<file path="src/rtl/gp_capture_if.sv">
// Bus-side signal bundle for the input-capture timer.
// The prescale input exists only when GP_CAPTURE_PRESCALE_EN is defined.
`timescale 1ns/1ps

interface gp_capture_if #(
    parameter int WIDTH = 16
);
    logic             cap_in;
    logic             en;
    logic [1:0]       edge_sel;
    logic             rst_int_n;
`ifdef GP_CAPTURE_PRESCALE_EN
    logic [7:0]       prescale;
`endif
    logic [WIDTH-1:0] value;
    logic [WIDTH-1:0] count;
    logic             ovf;
    logic             int_n;

    modport master (
        output cap_in,
        output en,
        output edge_sel,
        output rst_int_n,
`ifdef GP_CAPTURE_PRESCALE_EN
        output prescale,
`endif
        input  value,
        input  count,
        input  ovf,
        input  int_n
    );

    modport slave (
        input  cap_in,
        input  en,
        input  edge_sel,
        input  rst_int_n,
`ifdef GP_CAPTURE_PRESCALE_EN
        input  prescale,
`endif
        output value,
        output count,
        output ovf,
        output int_n
    );
endinterface

</file>
<file path="src/rtl/gp_capture.sv">
// Input-capture timer: measures tclk ticks between qualifying cap_in edges.
// Optional tick divider is enabled by defining GP_CAPTURE_PRESCALE_EN.
`timescale 1ns/1ps

module gp_capture #(
    parameter int WIDTH       = 16,
    parameter int SYNC_STAGES = 2
) (
    input  logic         tclk,
    input  logic         rst_n,
    gp_capture_if.slave  bus
);

    typedef enum logic [1:0] {
        IDLE    = 2'd0,
        ARMED   = 2'd1,
        MEASURE = 2'd2
    } state_e;

    localparam logic [WIDTH-1:0] MAX_COUNT = '1;

    state_e                 state_q, state_d;
    logic [SYNC_STAGES-1:0] sync_q, sync_d;
    logic                   prev_q, prev_d;
    logic [WIDTH-1:0]       count_q, count_d;
    logic [WIDTH-1:0]       value_q, value_d;
    logic                   ovf_q, ovf_d;
    logic                   int_n_q, int_n_d;

    logic                   sync_out;
    logic                   rise;
    logic                   fall;
    logic                   edge_det;
    logic                   tick;

    assign sync_out = sync_q[SYNC_STAGES-1];
    assign rise     = sync_out & ~prev_q;
    assign fall     = ~sync_out & prev_q;

    always_comb begin
        sync_d = {sync_q[SYNC_STAGES-2:0], bus.cap_in};
        prev_d = sync_out;
    end

    always_comb begin
        edge_det = rise;
        case (bus.edge_sel)
            2'b01:   edge_det = fall;
            2'b10:   edge_det = rise | fall;
            default: edge_det = rise;
        endcase
    end

`ifdef GP_CAPTURE_PRESCALE_EN
    // The divisor is latched on every restart so a new prescale never splits a tick.
    logic [7:0] divcnt_q, divcnt_d;
    logic [7:0] ps_q, ps_d;
    logic       restart;

    assign tick = (divcnt_q == ps_q);

    always_comb begin
        restart  = !bus.en || (state_q != MEASURE) || edge_det || tick;
        divcnt_d = restart ? 8'd0 : divcnt_q + 8'd1;
        ps_d     = restart ? bus.prescale : ps_q;
    end

    always_ff @(posedge tclk or negedge rst_n) begin
        if (!rst_n) begin
            divcnt_q <= 8'd0;
            ps_q     <= 8'd0;
        end else begin
            divcnt_q <= divcnt_d;
            ps_q     <= ps_d;
        end
    end
`else
    assign tick = 1'b1;
`endif

    // A capture or overflow in the same cycle as a clear overrides the clear.
    always_comb begin
        state_d = state_q;
        count_d = count_q;
        value_d = value_q;
        ovf_d   = ovf_q;
        int_n_d = int_n_q;

        if (!bus.rst_int_n) begin
            int_n_d = 1'b1;
            ovf_d   = 1'b0;
        end

        if (!bus.en) begin
            state_d = IDLE;
            count_d = '0;
        end else begin
            case (state_q)
                IDLE: begin
                    count_d = '0;
                    state_d = ARMED;
                end
                ARMED: begin
                    count_d = '0;
                    if (edge_det) begin
                        state_d = MEASURE;
                    end
                end
                MEASURE: begin
                    if (edge_det) begin
                        value_d = (count_q == MAX_COUNT) ? MAX_COUNT
                                                         : count_q + WIDTH'(1);
                        count_d = '0;
                        int_n_d = 1'b0;
                    end else if (tick) begin
                        if (count_q == MAX_COUNT) begin
                            ovf_d   = 1'b1;
                            int_n_d = 1'b0;
                        end else begin
                            count_d = count_q + WIDTH'(1);
                        end
                    end
                end
                default: begin
                    state_d = IDLE;
                    count_d = '0;
                end
            endcase
        end
    end

    always_ff @(posedge tclk or negedge rst_n) begin
        if (!rst_n) begin
            state_q <= IDLE;
            sync_q  <= '0;
            prev_q  <= 1'b0;
            count_q <= '0;
            value_q <= '0;
            ovf_q   <= 1'b0;
            int_n_q <= 1'b1;
        end else begin
            state_q <= state_d;
            sync_q  <= sync_d;
            prev_q  <= prev_d;
            count_q <= count_d;
            value_q <= value_d;
            ovf_q   <= ovf_d;
            int_n_q <= int_n_d;
        end
    end

    assign bus.value = value_q;
    assign bus.count = count_q;
    assign bus.ovf   = ovf_q;
    assign bus.int_n = int_n_q;

endmodule

</file>
<file path="src/flat_wrapper.sv">
// flat-port wrapper written by rule: the top's interface ports become plain ports
module gp_capture_flat 
#(
    parameter int WIDTH       = 16,
    parameter int SYNC_STAGES = 2
)
  (tclk, rst_n, bus_cap_in, bus_en, bus_edge_sel, bus_rst_int_n, bus_value, bus_count, bus_ovf, bus_int_n);
  gp_capture_if #(.WIDTH(WIDTH)) bus_i ();
  input  logic tclk;
  input  logic rst_n;
  input wire logic [$bits(bus_i.cap_in)-1:0] bus_cap_in;
  input wire logic [$bits(bus_i.en)-1:0] bus_en;
  input wire logic [$bits(bus_i.edge_sel)-1:0] bus_edge_sel;
  input wire logic [$bits(bus_i.rst_int_n)-1:0] bus_rst_int_n;
  output wire logic [$bits(bus_i.value)-1:0] bus_value;
  output wire logic [$bits(bus_i.count)-1:0] bus_count;
  output wire logic [$bits(bus_i.ovf)-1:0] bus_ovf;
  output wire logic [$bits(bus_i.int_n)-1:0] bus_int_n;
  assign bus_i.cap_in = bus_cap_in;
  assign bus_i.en = bus_en;
  assign bus_i.edge_sel = bus_edge_sel;
  assign bus_i.rst_int_n = bus_rst_int_n;
  assign bus_value = bus_i.value;
  assign bus_count = bus_i.count;
  assign bus_ovf = bus_i.ovf;
  assign bus_int_n = bus_i.int_n;
  gp_capture #(.WIDTH(WIDTH), .SYNC_STAGES(SYNC_STAGES)) u_core (.tclk(tclk), .rst_n(rst_n), .bus(bus_i));
endmodule
</file>
<file path="config.mk">
export PLATFORM = ihp-sg13g2
export DESIGN_NAME = gp_capture_flat
export DESIGN_NICKNAME = d
export VERILOG_FILES = /design/src/rtl/gp_capture_if.sv /design/src/rtl/gp_capture.sv /design/src/flat_wrapper.sv
export SDC_FILE = /design/constraint.sdc
export NUM_CORES = 1
export LEC_CHECK = 0
export BUFFER_PORTS_ARGS = -buffer_cell sg13g2_buf_2
export CAP_MARGIN = 5
export CORE_MARGIN = 30
export CORE_UTILIZATION = 48
export DETAILED_ROUTE_END_ITERATION = 10
export PLACE_DENSITY = 0.76
export SYNTH_ARGS = -nofsm -noshare
export SYNTH_HDL_FRONTEND = slang
export SYNTH_SLANG_ARGS = --single-unit
export TNS_END_PERCENT = 30
</file>
<file path="constraint.sdc">
create_clock -name tclk -period 1 [get_ports tclk]
set_input_delay 0.15 -clock tclk [delete_from_list [all_inputs] [get_ports tclk]]
set_output_delay 0.15 -clock tclk [all_outputs]
set_load 0.01 [all_outputs]
</file>
<file path="ihp-sg13g2_excerpts/config.mk">
# From ihp-sg13g2/config.mk (excerpt)
# The design's config.mk overrides what is set with ?=.
export DONT_USE_CELLS += \
sg13g2_lgcp_1 \
sg13g2_sighold \
sg13g2_slgcp_1 \
sg13g2_dfrbp_2
export IO_PLACER_V ?= Metal2
export IO_PLACER_H ?= Metal3
export CORE_MARGIN ?= 17.5
export PLACE_DENSITY ?= 0.65
export MIN_ROUTING_LAYER    ?= Metal2
export MAX_ROUTING_LAYER    ?= Metal5
</file>
<file path="ihp-sg13g2_excerpts/tech.lef">
# From ihp-sg13g2/lef/sg13g2_tech.lef (excerpt)
LAYER Metal2
  TYPE ROUTING ;
  DIRECTION VERTICAL ;
  PITCH 0.48 ;
  WIDTH 0.20 ;
END Metal2
LAYER Metal3
  TYPE ROUTING ;
  DIRECTION HORIZONTAL ;
  PITCH 0.42 ;
  WIDTH 0.20 ;
END Metal3
LAYER Metal4
  TYPE ROUTING ;
  DIRECTION VERTICAL ;
  PITCH 0.48 ;
  WIDTH 0.20 ;
END Metal4
LAYER Metal5
  TYPE ROUTING ;
  DIRECTION HORIZONTAL ;
  PITCH 0.42 ;
  WIDTH 0.20 ;
END Metal5
# From ihp-sg13g2/lef/sg13g2_stdcell.lef (excerpt)
SITE CoreSite
  CLASS CORE ;
  SIZE 0.48 BY 3.78 ;
END CoreSite
</file>
<file path="ihp-sg13g2_excerpts/setRC.tcl">
# From ihp-sg13g2/setRC.tcl (excerpt)
# Resistance in kohm and capacitance in pF, per um of wire. Final timing uses extracted values instead.
set_layer_rc -layer Metal2 -resistance 2.53519E-03 -capacitance 1.69121E-04
set_layer_rc -layer Metal3 -resistance 1.54329E-03 -capacitance 1.82832E-04
set_layer_rc -layer Metal4 -resistance 6.31424E-04 -capacitance 1.66454E-04
set_layer_rc -layer Metal5 -resistance 6.84051E-04 -capacitance 8.57431E-05
set_wire_rc -signal -resistance 2.07259E-03 -capacitance 1.73072E-04
set_wire_rc -clock -resistance 2.48603E-03 -capacitance 1.44812E-04
</file>
<file path="ihp-sg13g2_excerpts/cells.lib">
/* Parts of the Liberty data used for synthesis and timing (excerpt, values as in the source).
   Cells: for some kinds of gate, the type with the most total area after synthesis of the first
   run. It also covers part of the worst setup path after layout of the first run. Some of that
   path's arcs have their delay table, in full. Other cells, attributes and tables are omitted. */
/* ihp-sg13g2/lib/sg13g2_stdcell_typ_1p20V_25C.lib */
library (sg13g2_stdcell_typ_1p20V_25C) {
  delay_model : table_lookup;
  capacitive_load_unit (1,pf);
  leakage_power_unit : "1pW";
  time_unit : "1ns";
  voltage_unit : "1V";
  nom_temperature : 25;
  nom_voltage : 1.2;
  operating_conditions (sg13g2_stdcell_typ_1p20V_25C) {
    process : 1;
    temperature : 25;
    voltage : 1.2;
  }
  lu_table_template (TIMING_DELAY_7x7ds1) {
    variable_1 : input_net_transition;
    variable_2 : total_output_net_capacitance;
  }
  cell (sg13g2_a21oi_1) {
    area : 9.072;
    cell_leakage_power : 114.477;
    pin (Y) {
      direction : "output";
      function : "!((A1*A2)+B1)";
    }
    pin (A1) {
      direction : "input";
      capacitance : 0.00301392;
      rise_capacitance : 0.00298592;
      fall_capacitance : 0.00304192;
    }
    pin (A2) {
      direction : "input";
      capacitance : 0.00304949;
      rise_capacitance : 0.00309582;
      fall_capacitance : 0.00300316;
    }
    pin (B1) {
      direction : "input";
      capacitance : 0.00287829;
      rise_capacitance : 0.0029488;
      fall_capacitance : 0.00280779;
    }
  }
  cell (sg13g2_dfrbpq_1) {
    area : 48.9888;
    cell_leakage_power : 510.516;
    pin (Q) {
      direction : "output";
      function : "IQ";
    }
    pin (CLK) {
      direction : "input";
      capacitance : 0.00276968;
      rise_capacitance : 0.00296935;
      fall_capacitance : 0.00253673;
    }
    pin (D) {
      direction : "input";
      capacitance : 0.00141962;
      rise_capacitance : 0.00140953;
      fall_capacitance : 0.00142972;
    }
    pin (RESET_B) {
      direction : "input";
      capacitance : 0.00508666;
      rise_capacitance : 0.00509659;
      fall_capacitance : 0.00507838;
    }
    ff (IQ,IQN) {
      clear : "RESET_B'";
      clocked_on : "CLK";
      next_state : "D";
    }
  }
  cell (sg13g2_mux2_1) {
    area : 18.144;
    cell_leakage_power : 246.339;
    pin (X) {
      direction : "output";
      function : "(!S*A0)+(S*A1)";
    }
    pin (A0) {
      direction : "input";
      capacitance : 0.00278055;
      rise_capacitance : 0.00282301;
      fall_capacitance : 0.00273808;
    }
    pin (A1) {
      direction : "input";
      capacitance : 0.00288461;
      rise_capacitance : 0.0029269;
      fall_capacitance : 0.00284232;
    }
    pin (S) {
      direction : "input";
      capacitance : 0.00505031;
      rise_capacitance : 0.00509659;
      fall_capacitance : 0.00500403;
    }
  }
  cell (sg13g2_nand3_1) {
    area : 9.072;
    pin (Y) {
      direction : "output";
      function : "!(A*B*C)";
      timing () {
        related_pin : "C";
        timing_sense : negative_unate;
        timing_type : combinational;
        cell_fall (TIMING_DELAY_7x7ds1) {
          index_1 ("0.0186, 0.0966, 0.174, 0.3294, 0.6408, 1.263, 2.5074");
          index_2 ("0.001, 0.0234, 0.039, 0.0648, 0.108, 0.18, 0.3");
          values ( \
            "0.0571511, 0.192513, 0.285443, 0.439264, 0.696317, 1.12471, 1.839", \
            "0.0828929, 0.223763, 0.317191, 0.471129, 0.728545, 1.15743, 1.87152", \
            "0.099889, 0.250183, 0.344842, 0.499122, 0.756678, 1.18554, 1.8998", \
            "0.123249, 0.295429, 0.395541, 0.55316, 0.811579, 1.24064, 1.95658", \
            "0.153729, 0.37037, 0.482429, 0.65214, 0.919915, 1.35218, 2.06685", \
            "0.191117, 0.4857, 0.621321, 0.817591, 1.11162, 1.56554, 2.29138", \
            "0.248953, 0.650458, 0.832689, 1.07665, 1.42319, 1.93123, 2.70611" \
          );
        }
      }
    }
    pin (A) {
      direction : "input";
      capacitance : 0.00287977;
      rise_capacitance : 0.00291574;
      fall_capacitance : 0.0028438;
    }
    pin (B) {
      direction : "input";
      capacitance : 0.00300949;
      rise_capacitance : 0.00311491;
      fall_capacitance : 0.00290407;
    }
    pin (C) {
      direction : "input";
      capacitance : 0.00297917;
      rise_capacitance : 0.00310025;
      fall_capacitance : 0.00285809;
    }
  }
  cell (sg13g2_nor2b_1) {
    area : 9.072;
    cell_leakage_power : 130.258;
    pin (Y) {
      direction : "output";
      function : "!(A+!B_N)";
    }
    pin (A) {
      direction : "input";
      capacitance : 0.00292348;
      rise_capacitance : 0.00299738;
      fall_capacitance : 0.00284958;
    }
    pin (B_N) {
      direction : "input";
      capacitance : 0.00226593;
      rise_capacitance : 0.00229613;
      fall_capacitance : 0.00223574;
    }
  }
  cell (sg13g2_nor4_2) {
    area : 21.7728;
    pin (Y) {
      direction : "output";
      function : "!(A+B+C+D)";
      timing () {
        related_pin : "A";
        timing_sense : negative_unate;
        timing_type : combinational;
        cell_rise (TIMING_DELAY_7x7ds1) {
          index_1 ("0.0186, 0.0966, 0.174, 0.3294, 0.6408, 1.263, 2.5074");
          index_2 ("0.001, 0.0468, 0.078, 0.1296, 0.216, 0.36, 0.6");
          values ( \
            "0.111204, 0.386114, 0.570494, 0.875226, 1.38517, 2.23498, 3.65122", \
            "0.13666, 0.41212, 0.597162, 0.9026, 1.41326, 2.26325, 3.67965", \
            "0.153314, 0.431654, 0.616906, 0.92241, 1.43355, 2.28362, 3.69974", \
            "0.175937, 0.465974, 0.651832, 0.95763, 1.47227, 2.31937, 3.73643", \
            "0.202236, 0.523651, 0.715443, 1.02435, 1.53574, 2.3867, 3.80406", \
            "0.226634, 0.61119, 0.819002, 1.14323, 1.66535, 2.51877, 3.93516", \
            "0.251214, 0.738489, 0.981652, 1.3404, 1.89618, 2.77534, 4.20275" \
          );
        }
      }
    }
    pin (A) {
      direction : "input";
      capacitance : 0.00575888;
      rise_capacitance : 0.00569235;
      fall_capacitance : 0.0058254;
    }
    pin (B) {
      direction : "input";
      capacitance : 0.00571716;
      rise_capacitance : 0.00569981;
      fall_capacitance : 0.0057345;
    }
    pin (C) {
      direction : "input";
      capacitance : 0.00567206;
      rise_capacitance : 0.00570015;
      fall_capacitance : 0.00564397;
    }
    pin (D) {
      direction : "input";
      capacitance : 0.00553397;
      rise_capacitance : 0.00571868;
      fall_capacitance : 0.00534926;
    }
  }
  cell (sg13g2_xnor2_1) {
    area : 14.5152;
    cell_leakage_power : 194.767;
    pin (Y) {
      direction : "output";
      function : "!(A^B)";
    }
    pin (A) {
      direction : "input";
      capacitance : 0.00562179;
      rise_capacitance : 0.00565498;
      fall_capacitance : 0.0055886;
    }
    pin (B) {
      direction : "input";
      capacitance : 0.00508831;
      rise_capacitance : 0.00510961;
      fall_capacitance : 0.00506701;
    }
  }
}
</file>
# Cells and area after synthesis of the first run, for the excerpt's cell types

Instances and area:

| library cell     | count | total area (um^2) |
|---|---|---|
| dfrbpq_1         | 39    | 1910.6 |
| a21oi_1          | 21    | 190.5 |
| mux2_1           | 9     | 163.3 |
| xnor2_1          | 6     | 87.1 |
| nor2b_1          | 9     | 81.6 |
| nor4_2           | 2     | 43.5 |
| nand3_1          | 4     | 36.3 |
| other types (18) | 69    | 665.9 |
| total            | 159   | 3178.8 |

# Worst setup path after layout of the first run, arc by arc

With extracted wires. A load is pins plus wire; the timer also models wire resistance, so a delay can differ from the table's value at that load.

Path kind: reg2reg
Launch clock arrival: 0.2271 ns

Arcs:

| library cell | pins     | transitions  | input wire delay (ns) | input transition (ns) | fanout | output load (pF) | arc delay (ns) |
|---|---|---|---|---|---|---|---|
| dfrbpq_2     | CLK to Q | rise to rise | 0.0000                | 0.0443                | 2      | 0.0102           | 0.1942 |
| nand4_1      | C to Y   | rise to fall | 0.0001                | 0.0350                | 1      | 0.0045           | 0.1123 |
| buf_4        | A to X   | fall to fall | 0.0000                | 0.0879                | 7      | 0.0329           | 0.1177 |
| nor4_2       | A to Y   | fall to rise | 0.0006                | 0.0402                | 2      | 0.0103           | 0.1743 |
| buf_2        | A to X   | rise to rise | 0.0000                | 0.1510                | 3      | 0.0150           | 0.1326 |
| nand3_1      | C to Y   | rise to fall | 0.0001                | 0.0454                | 1      | 0.0035           | 0.0811 |
| nor2b_2      | B_N to Y | fall to fall | 0.0000                | 0.0610                | 2      | 0.0061           | 0.0968 |
| mux2_1       | A0 to X  | fall to fall | 0.0000                | 0.0292                | 1      | 0.0041           | 0.1117 |

Data arrival time: 1.2489 ns
Required time: 1.1137 ns
Path slack: -0.1352 ns

==> metrics, run 1 <==
Metal4 usage=0.000915; initial antenna violation count=0; crit path DAT=around 1.3 ns; share of post-route cells with drive strength above 1=0.367; via count of the first global-routing pass=between 1500 and 2000; FP Rows=21; clock tree sinks=39; Crit. End Element=flop; Mapped Area=around 3200 sq um; Ports=between 40 and 50; syn nets=roughly 170; Internal=2670 uW; gpl congestion=0.503; Die ar.=around 20000 sq um; critical-path cell list=nand4_1 -> buf_4 -> nor4_2 -> buf_2 -> nand3_1 -> nor2b_2 -> mux2_1; Total GRT Usage=0.0483; Switching Fraction=0.145; core area=approximately 6400 sq um; Worst Setup Start Kind=flop; Yosys Warn Count=1; Switch Pwr=452 uW; Metal2 usage=0.125; Avg WL per Cell=26.1 um; CP delay by family, top=simple AND/OR/NAND/NOR gates; Reg power frac=0.710; max-fanout violation count=0; antenna diode instance count=0; RSZ-0062 raised after global routing=yes; Synth-to-Final Area Change=34.0%; clock power share=0.237; GRT overflow=0; sequential share of the synthesized area=0.601; hold slack final=0.0899 ns; worst slew pin tran=roughly 0.22 ns; top cells by count, synth=dfrbpq_1, a21oi_1, nand2_1; busiest grt layer=Metal2; Setup Skew=about 0.0067 ns; Setup violations, final=34; Metal3 usage=0.0733; normalized max-slew margin=0.910; Via density=approximately 5.7; crit path max-delay cell type=dfrbpq_2; Post-DRT Antenna Nets=0; leak pwr=0.161 uW; Pwr Density=between 700 and 800 nW/um^2; Seq cells post-synth=39; die height=roughly 140 um; crit share post-route=1.14; CTS tree=done; Crit Path Class=reg -> reg; WL final=6.89 mm; fin nets=roughly 270; IO buf count=40; Final HPWL DP=between 5 and 6 mm; root buf cell=buf_4; fin crit period=roughly 1.1 ns; Comb pwr share=0.053; Avg Cell Area, Syn=roughly 20 sq um; Hold Vio Cnt, Final=0; failing checks=setup timing; DR vias=approximately 1500; Synth top area share=0.601; VDD IR-drop max=about 8.1 mV; DRT Pass-1 Iters=4; die width=141 um; Initial Utilization=0.494; post-synth cell types=25; crit-path max FO=7; routed wl Metal3=2.83 mm; Fillers=~330; Max Cap Viol=0; post-synth top area cell=dfrbpq_1; top_reg_cell synth=dfrbpq_1; class of the worst hold path=in -> reg; maximum clock rate=a little under 0.9 GHz; setup ws final=-0.135 ns; Synth area leaders=dfrbpq_1, a21oi_1, mux2_1; DRC viols=0; H-tree depth=3; Worst EP required=about 1.1 ns; first-pass GRT wire length=between 10 and 15 mm; WL Metal4=196 um; clock latency on the worst-skew pair=about 0.23 ns; status=finished, violations left; Final Slew Violations=0; DP Worst Slack=-0.145 ns; Power, Total=about 3100 uW; worst-case clock buffer depth=2; n_taps=0; CP peak stage delay=about 0.19 ns; Post-Syn Instances=roughly 160; largest net degree at the start of global routing=9; CP bufs+invs=2; CTS clk-pin slew, worst paths=about 0.040 ns; cell with the most instances after synthesis=dfrbpq_1; Layout Utilization=0.662; DRT iter0 DRCs=between 70 and 80; Metal2 Wirelength=between 3 and 4 mm; TritonCTS Buffers=9
[stage by stage]
step           area, sq um  setup TNS, ns  std cells
2_1_floorplan         3220          -1.66        159
3_3_place_gp          3950          -1.01        241
3_5_place_dp          3950          -2.18        241
4_1_cts               4200          -1.88        260
5_1_grt               4260          -5.70        264
6_report              4260          -2.88        264
[power groups by stage]
stage	Sequential, uW	Clock, uW	Combinational, uW
2_1_floorplan	2250	0	49.1
3_3_place_gp	2240	0	160
3_5_place_dp	2240	0	165
4_1_cts	2210	760	170
5_1_grt	2220	807	182
6_report	2210	739	164
[layout by cell type, fill, tap and decap left out, types with 4 or more instances in the layout]
cell / count
a21o_1: 9
a21oi_2: 6
a21oi_1: 15
dfrbpq_2: 11
nor2_1: 6
dfrbpq_1: 28
inv_1: 5
xnor2_1: 6
nand3_1: 4
buf_4: 13
buf_1: 39
o21ai_1: 7
nand2b_1: 6
buf_8: 4
nor2b_1: 8
mux2_1: 9
buf_2: 55
nand4_1: 4
nand2_1: 11
[worst paths after layout]
path | start | endpoint | slack (ns) | cells after the start
worst min register to register | u_core.sync_q[0]$_DFF_PN0_ | u_core.sync_q[1]$_DFF_PN0_ | 0.20 | 0
max in group asynchronous | rst_n | u_core.bus.count[7]$_DFFE_PN0P_ | 0.49 | 3
worst min-delay path | bus_en | u_core.state_q[0]$_DFFE_PN0P_ | 0.09 | 3
worst max-delay path | u_core.bus.count[2]$_DFFE_PN0P_ | u_core.bus.value[13]$_DFFE_PN0P_ | -0.14 | 7
worst max register to register | u_core.bus.count[2]$_DFFE_PN0P_ | u_core.bus.value[13]$_DFFE_PN0P_ | -0.14 | 7
min in group asynchronous | rst_n | u_core.bus.value[2]$_DFFE_PN0P_ | 0.14 | 1
[metal layers]
| layer | part of all wire | vias to the layer above |
|---|---|---|
| Metal1 | - | 786 |
| Metal2 | 0.56 | 670 |
| Metal3 | 0.41 | 41 |
| Metal4 | 0.028 | 0 |
| Metal5 | 0 | - |
[what timing repair did]
| item | 4_1_cts | 5_1_grt |
|---|---|---|
| resized for setup | 12 | 7 |
| endpoints found under the setup margin | 35 | 35 |
| pin swaps | 9 | 3 |
| hold buffers | 1 | 0 |
| hold endpoints to repair | 1 | 0 |
| setup buffers | 3 | 4 |
[logic make-up after synthesis]
family,share of synthesized area
buffers and inverters,0.0331
AND/OR/NAND/NOR,0.162
XOR/XNOR,0.0365
flip-flops,0.601
AO/OA/AOI/OAI,0.116
multiplexers,0.0514
[worst min-delay path, cell delays in order]
cell and delay, ns:
buf_2 0.06, nand2b_1 0.04, a21oi_1 0.03
[sequential cells by signal, summed over array words and instances (netlist names)]
signal	cells
u_core.bus.int_n	1
u_core.bus.ovf	1
u_core.bus.value	16
u_core.bus.count	16
u_core.sync_q	2
u_core.prev_q	1
u_core.state_q	2
[area by class of cell]
class                   count  area [sq um]  area share
repair buffers             98           914       0.215
inverters                   4          21.8     0.00511
multi-input cells         108          1220       0.287
clock inverters             1          5.44     0.00128
clock buffers              14           167      0.0392
flip-flops and latches     39          1930       0.453
Note: power is estimated with default switching activity, not from simulation.
==> inputs of run 2 (changes only) <==
- CORE_ASPECT_RATIO: unset -> 0.9
- GPL_ROUTABILITY_DRIVEN: unset -> 0
- HOLD_SLACK_MARGIN: unset -> 0.05
==> metrics, run 2 (same netlist as run 1, synthesis figures left out) <==
root buf cell=buf_4; max-fanout violation count=0 (unchanged); CP bufs+invs=3 (+1); CP peak stage delay=0.20 ns (about the same); H-tree depth=3 (unchanged); Worst Setup Start Kind=flop; Initial Utilization=0.492 (-0.00153); via count of the first global-routing pass=1556 (-1.5%); Hold Vio Cnt, Final=0 (unchanged); failing checks=setup timing; WL final=6.62 mm (-3.9%); Via density=5.35 (-5.6%); worst flop-to-flop path startpoint=u_core.bus.count[0]$_DFFE_PN0P_; Finished Layout Cells=269 (+1.9%); fin nets=273 (+2.2%); Synth-to-Final Area Change=35.2%; Max Cap Viol=0 (unchanged); first-pass GRT wire length=10.2 mm (-1.5%); CP startpoint=u_core.bus.count[0]$_DFFE_PN0P_; clock latency on the worst-skew pair=0.23 ns (about the same); GRT overflow=0 (unchanged); fin crit period=1.17 ns (+0.0361 ns); commonest non-fill, non-tap cells in the layout=buf_2, buf_1, dfrbpq_1; Worst EP required=1.10 ns (about the same); IO buf count=40 (unchanged); hold slack final=0.0945 ns (+0.00459 ns); Hold Crit Depth=3 (unchanged); antenna diode instance count=0 (unchanged); n_taps=0 (unchanged); maximum clock rate=0.854 GHz (-3.1%); crit-path most repeated cell=buf_4; DRT iter0 DRCs=55 (-28%); normalized max-slew margin=0.925 (+0.0142); RSZ-0062 raised after global routing=yes; Metal2 Wirelength=3.59 mm (-7.1%); VDD IR-drop max=8.22 mV (+0.88%); class of the worst hold path=in -> reg; Final Slew Violations=0 (unchanged); Pwr Density=723 nW/um^2 (-1.2%); clock tree sinks=39 (unchanged); Ports=41 (unchanged); Post-DRT Antenna Nets=0 (unchanged); Crit Path Class=reg -> reg; die width=146 um (+3.1%); Setup Skew=0.00838 ns (+0.00164 ns); Inst Count DP=245 (+1.7%); Die ar.=20000 sq um (about the same); crit path DAT=1.27 ns (+0.02 ns); DR vias=1440 (-3.8%); worst-case clock buffer depth=2 (unchanged); CP delay by family, top=simple AND/OR/NAND/NOR gates; DRT Pass-1 Iters=4 (unchanged); crit share post-route=1.17 (+0.0361); leak pwr=0.160 uW (-0.75%); Worst Hold End=u_core.state_q[0]$_DFFE_PN0P_; setup ws final=-0.171 ns (-0.0361 ns); Setup violations, final=34 (unchanged); crit-path max FO=5 (-2); critical-path cell list=nand4_1 -> buf_4 -> nor4_2 -> nand2b_2 -> buf_4 -> buf_8 -> a21oi_1 -> a21o_1; most common cell after layout, fill and taps aside=buf_2; CTS tree=done; core area=6460 sq um (+0.31%); R2R setup slack=-0.17 ns (-0.04 ns); CTS clk-pin slew, worst paths=0.04 ns (about the same); TritonCTS Buffers=9 (unchanged); hold_sp=bus_en; DP Worst Slack=-0.160 ns (-0.0151 ns); Worst R2R Path Depth=8 (+1); worst slew pin tran=0.189 ns (-0.0357 ns); Crit. End Element=flop; routed wl Metal3=2.96 mm (+4.5%); share of post-route cells with drive strength above 1=0.357 (-0.0105); Total GRT Usage=0.0454 (-0.00284); largest net degree at the start of global routing=9 (unchanged); highest metal used=Metal4; Fin Setup TNS=-3.46 ns (-0.585 ns); Avg WL per Cell=24.6 um (-5.7%); WL Metal4=71 um (-64%); die height=137 um (-3.0%); Power, Total=3110 uW (-0.38%); initial antenna violation count=0 (unchanged); Final HPWL DP=5.24 mm (-3.0%); status=finished, violations left; DRC viols=0 (unchanged); FP Rows=20 (-4.8%); r2r endpoint=u_core.bus.value[11]$_DFFE_PN0P_; crit path max-delay cell type=dfrbpq_2
==> run 2: area by class of cell <==
cell class,instances,area (sq um)
inverter,4,21.8
timing repair buffer,104,956
fill,324,2160
multi-input combinational,108,1230
sequential,39,1930
clock inverter,1,5.44
clock buffer,13,160
==> run 2: worst max-delay path by stage <==
stage / cells after the start / endpoint / slack (ns)
floorplan: 6 / u_core.bus.value[14]$_DFFE_PN0P_ / -0.1
global placement: 6 / u_core.bus.value[14]$_DFFE_PN0P_ / -0.11
detailed placement: 6 / u_core.bus.value[14]$_DFFE_PN0P_ / -0.16
CTS: 7 / u_core.bus.count[5]$_DFFE_PN0P_ / -0.12
global route: 8 / u_core.bus.value[11]$_DFFE_PN0P_ / -0.27
finish: 8 / u_core.bus.value[11]$_DFFE_PN0P_ / -0.17
==> run 2: power breakdown <==
group | switching [uW] | internal [uW]
Sequential | 24.6 | 2190
Combinational | 80.5 | 85.3
Clock | 346 | 377
==> run 2: worst reg2reg max path: cells and delay by family, from the launching register on <==
family	cells	stage delay, ns
flip-flops	1	0.20
buffers and inverters	3	0.31
AND/OR/NAND/NOR	3	0.39
AO/OA/AOI/OAI	2	0.16
==> run 2: timing repair <==
item	in CTS	in global routing
hold endpoints to repair	1	0
setup buffers	7	3
gates resized for setup	13	11
hold buffers	1	0
pin swaps	7	4
endpoints found under the setup margin	35	35
==> run 2: per-stage QoR <==
step | utilization | cell area [sq um]
floorplan | - | 3220
global placement | 0.608 | 3930
detailed placement | 0.608 | 3930
CTS | 0.651 | 4200
global route | 0.665 | 4300
finish | 0.665 | 4300
==> run 2: routing by layer <==
layer | GRT usage | vias to the layer above
Metal5 | 0 | -
Metal4 | 0 | 0
Metal3 | 0.0787 | 19
Metal2 | 0.106 | 627
Metal1 | - | 794
==> inputs of run 3 (changes only) <==
- PLACE_DENSITY: 0.76 -> 0.85
- SETUP_SLACK_MARGIN: unset -> 0.02
==> metrics, run 3 (same netlist as run 1, synthesis figures left out) <==
status=finished, violations left; failing checks=setup timing; R2R setup slack=-0.19 ns (-0.02 ns); Final Slew Violations=0 (unchanged); share of post-route cells with drive strength above 1=0.304 (-0.0527); Post-DRT Antenna Nets=0 (unchanged); CP peak stage delay=0.20 ns (about the same); VDD IR-drop max=5.95 mV (-28%); most common cell after layout, fill and taps aside=buf_1; DRT iter0 DRCs=78 (+42%); Power, Total=3130 uW (+0.77%); critical-path cell list=nand4_1 -> buf_4 -> nor4_2 -> nand2b_2 -> buf_2 -> nor2b_1 -> o21ai_1; max-fanout violation count=0 (unchanged); Max Cap Viol=0 (unchanged); CP startpoint=u_core.bus.count[2]$_DFFE_PN0P_; normalized max-slew margin=0.910 (-0.0148); crit share post-route=1.19 (+0.0152); DP Worst Slack=-0.178 ns (-0.0180 ns); Crit Path Class=reg -> reg; CTS tree=done; Fin Setup TNS=-5.01 ns (-1.55 ns); Setup violations, final=34 (unchanged); CP bufs+invs=2 (-1); commonest non-fill, non-tap cells in the layout=buf_1, buf_2, dfrbpq_1; maximum clock rate=0.843 GHz (-1.3%); IO buf count=40 (unchanged); root buf cell=buf_4; Initial Utilization=0.492 (unchanged); via count of the first global-routing pass=1540 (-1.0%); H-tree depth=3 (unchanged); WL final=6.62 mm (about the same); setup ws final=-0.186 ns (-0.0152 ns); FP Rows=20 (unchanged); fin nets=265 (-2.9%); GRT overflow=0 (unchanged); worst flop-to-flop path startpoint=u_core.bus.count[2]$_DFFE_PN0P_; Via density=5.52 (+3.2%); TritonCTS Buffers=9 (unchanged); Hold Vio Cnt, Final=0 (unchanged); largest net degree at the start of global routing=9 (unchanged); fin crit period=1.19 ns (+0.0152 ns); Worst R2R Path Depth=7 (-1); worst slew pin tran=0.226 ns (+0.0371 ns); antenna diode instance count=0 (unchanged); class of the worst hold path=in -> reg; crit path DAT=1.29 ns (+0.02 ns); clock tree sinks=39 (unchanged); Layout Utilization=0.648 (-0.0171); Worst EP required=1.10 ns (about the same); Worst Setup Start Kind=flop; worst-case clock buffer depth=2 (unchanged); DRC viols=0 (unchanged); Die ar.=20000 sq um (unchanged); die width=146 um (unchanged); initial antenna violation count=0 (unchanged); CTS clk-pin slew, worst paths=0.05 ns (about the same); Final HPWL DP=5.13 mm (-2.1%); CP delay by family, top=simple AND/OR/NAND/NOR gates; die height=137 um (unchanged); Synth-to-Final Area Change=31.7%; RSZ-0062 raised after global routing=yes; Avg WL per Cell=25.2 um (+2.3%); leak pwr=0.166 uW (+3.8%); Setup Skew=0.00785 ns (-0.000528 ns); core area=6460 sq um (unchanged); DRT Pass-1 Iters=4 (unchanged); Ports=41 (unchanged); Worst path depth=7 (-1); Pwr Density=748 nW/um^2 (+3.4%); r2r endpoint=u_core.bus.int_n$_DFF_PN1_; crit path max-delay cell type=dfrbpq_1; DR vias=1453 (+0.90%); Worst Setup EP=u_core.bus.int_n$_DFF_PN1_; crit-path max FO=8 (+3); clock latency on the worst-skew pair=0.23 ns (about the same); n_taps=0 (unchanged); Total GRT Usage=0.0454 (unchanged); Crit. End Element=flop; first-pass GRT wire length=10.1 mm (-1.1%)
[run 3: cell count changes in the layout (fill, tap and decap cells not counted), moves of 2 or more]
| cell | delta |
|---|---|
| nor3_1 | +2 |
| nor3_2 | -2 |
| buf_2 | -9 |
| buf_1 | +5 |
[run 3: worst min-delay path by stage]
stage / start / to / slack [ns] / depth (start not counted)
global placement: u_core.sync_q[0]$_DFF_PN0_ / u_core.sync_q[1]$_DFF_PN0_ / 0.19 / 0
global route: bus_en / u_core.state_q[0]$_DFFE_PN0P_ / 0.07 / 3
finish: bus_en / u_core.state_q[0]$_DFFE_PN0P_ / 0.09 / 3
floorplan: bus_cap_in / u_core.sync_q[0]$_DFF_PN0_ / 0.18 / 0
CTS: bus_en / u_core.state_q[0]$_DFFE_PN0P_ / 0.08 / 3
detailed placement: u_core.sync_q[0]$_DFF_PN0_ / u_core.sync_q[1]$_DFF_PN0_ / 0.19 / 0
[run 3: final cells by class]
class                      instances  area [sq um]
fill                             330          2270
sequential                        39          1920
multi-input combinational        108          1200
timing repair buffer              96           858
clock buffer                      15           174
inverter                           4          21.8
clock inverter                     1          5.44
[run 3: what timing repair did]
action,4_1_cts,5_1_grt
gates resized for setup,1,7
hold endpoints to repair,1,0
setup endpoints to repair,34,35
pin swaps,2,4
setup buffers,1,3
hold buffers,1,0
[run 3: metal layers]
| layer | routed length (um) | vias up | GRT usage | share of wire |
|---|---|---|---|---|
| Metal5 | 8 | - | 0 | 0.0012 |
| Metal4 | 108 | 2 | 0 | 0.016 |
| Metal3 | 3100 | 22 | 0.0818 | 0.47 |
| Metal2 | 3410 | 642 | 0.102 | 0.51 |
| Metal1 | - | 787 | - | - |
[run 3: stage by stage]
stage / cell area, sq um / std cells / hold slack, ns
after floorplan: 3220 / 159 / 0.182
after global placement: 3930 / 242 / 0.187
after detailed placement: 3930 / 242 / 0.190
after CTS: 4140 / 260 / 0.0770
after global routing: 4190 / 263 / 0.0744
final: 4190 / 263 / 0.0865
[run 3: where the power goes]
group	switching (uW)	total, uW	internal (uW)
Clock	361	761	400
Sequential	21.5	2210	2190
Combinational	77.1	157	79.6
Total	459	3130	2670
[run 3: worst reg2reg max path, stage delays in order (launching register included)]
cell and delay [ns]:
dfrbpq_1 0.20, nand4_1 0.15, buf_4 0.13, nor4_2 0.16, nand2b_2 0.11, buf_2 0.15
nor2b_1 0.09, o21ai_1 0.08
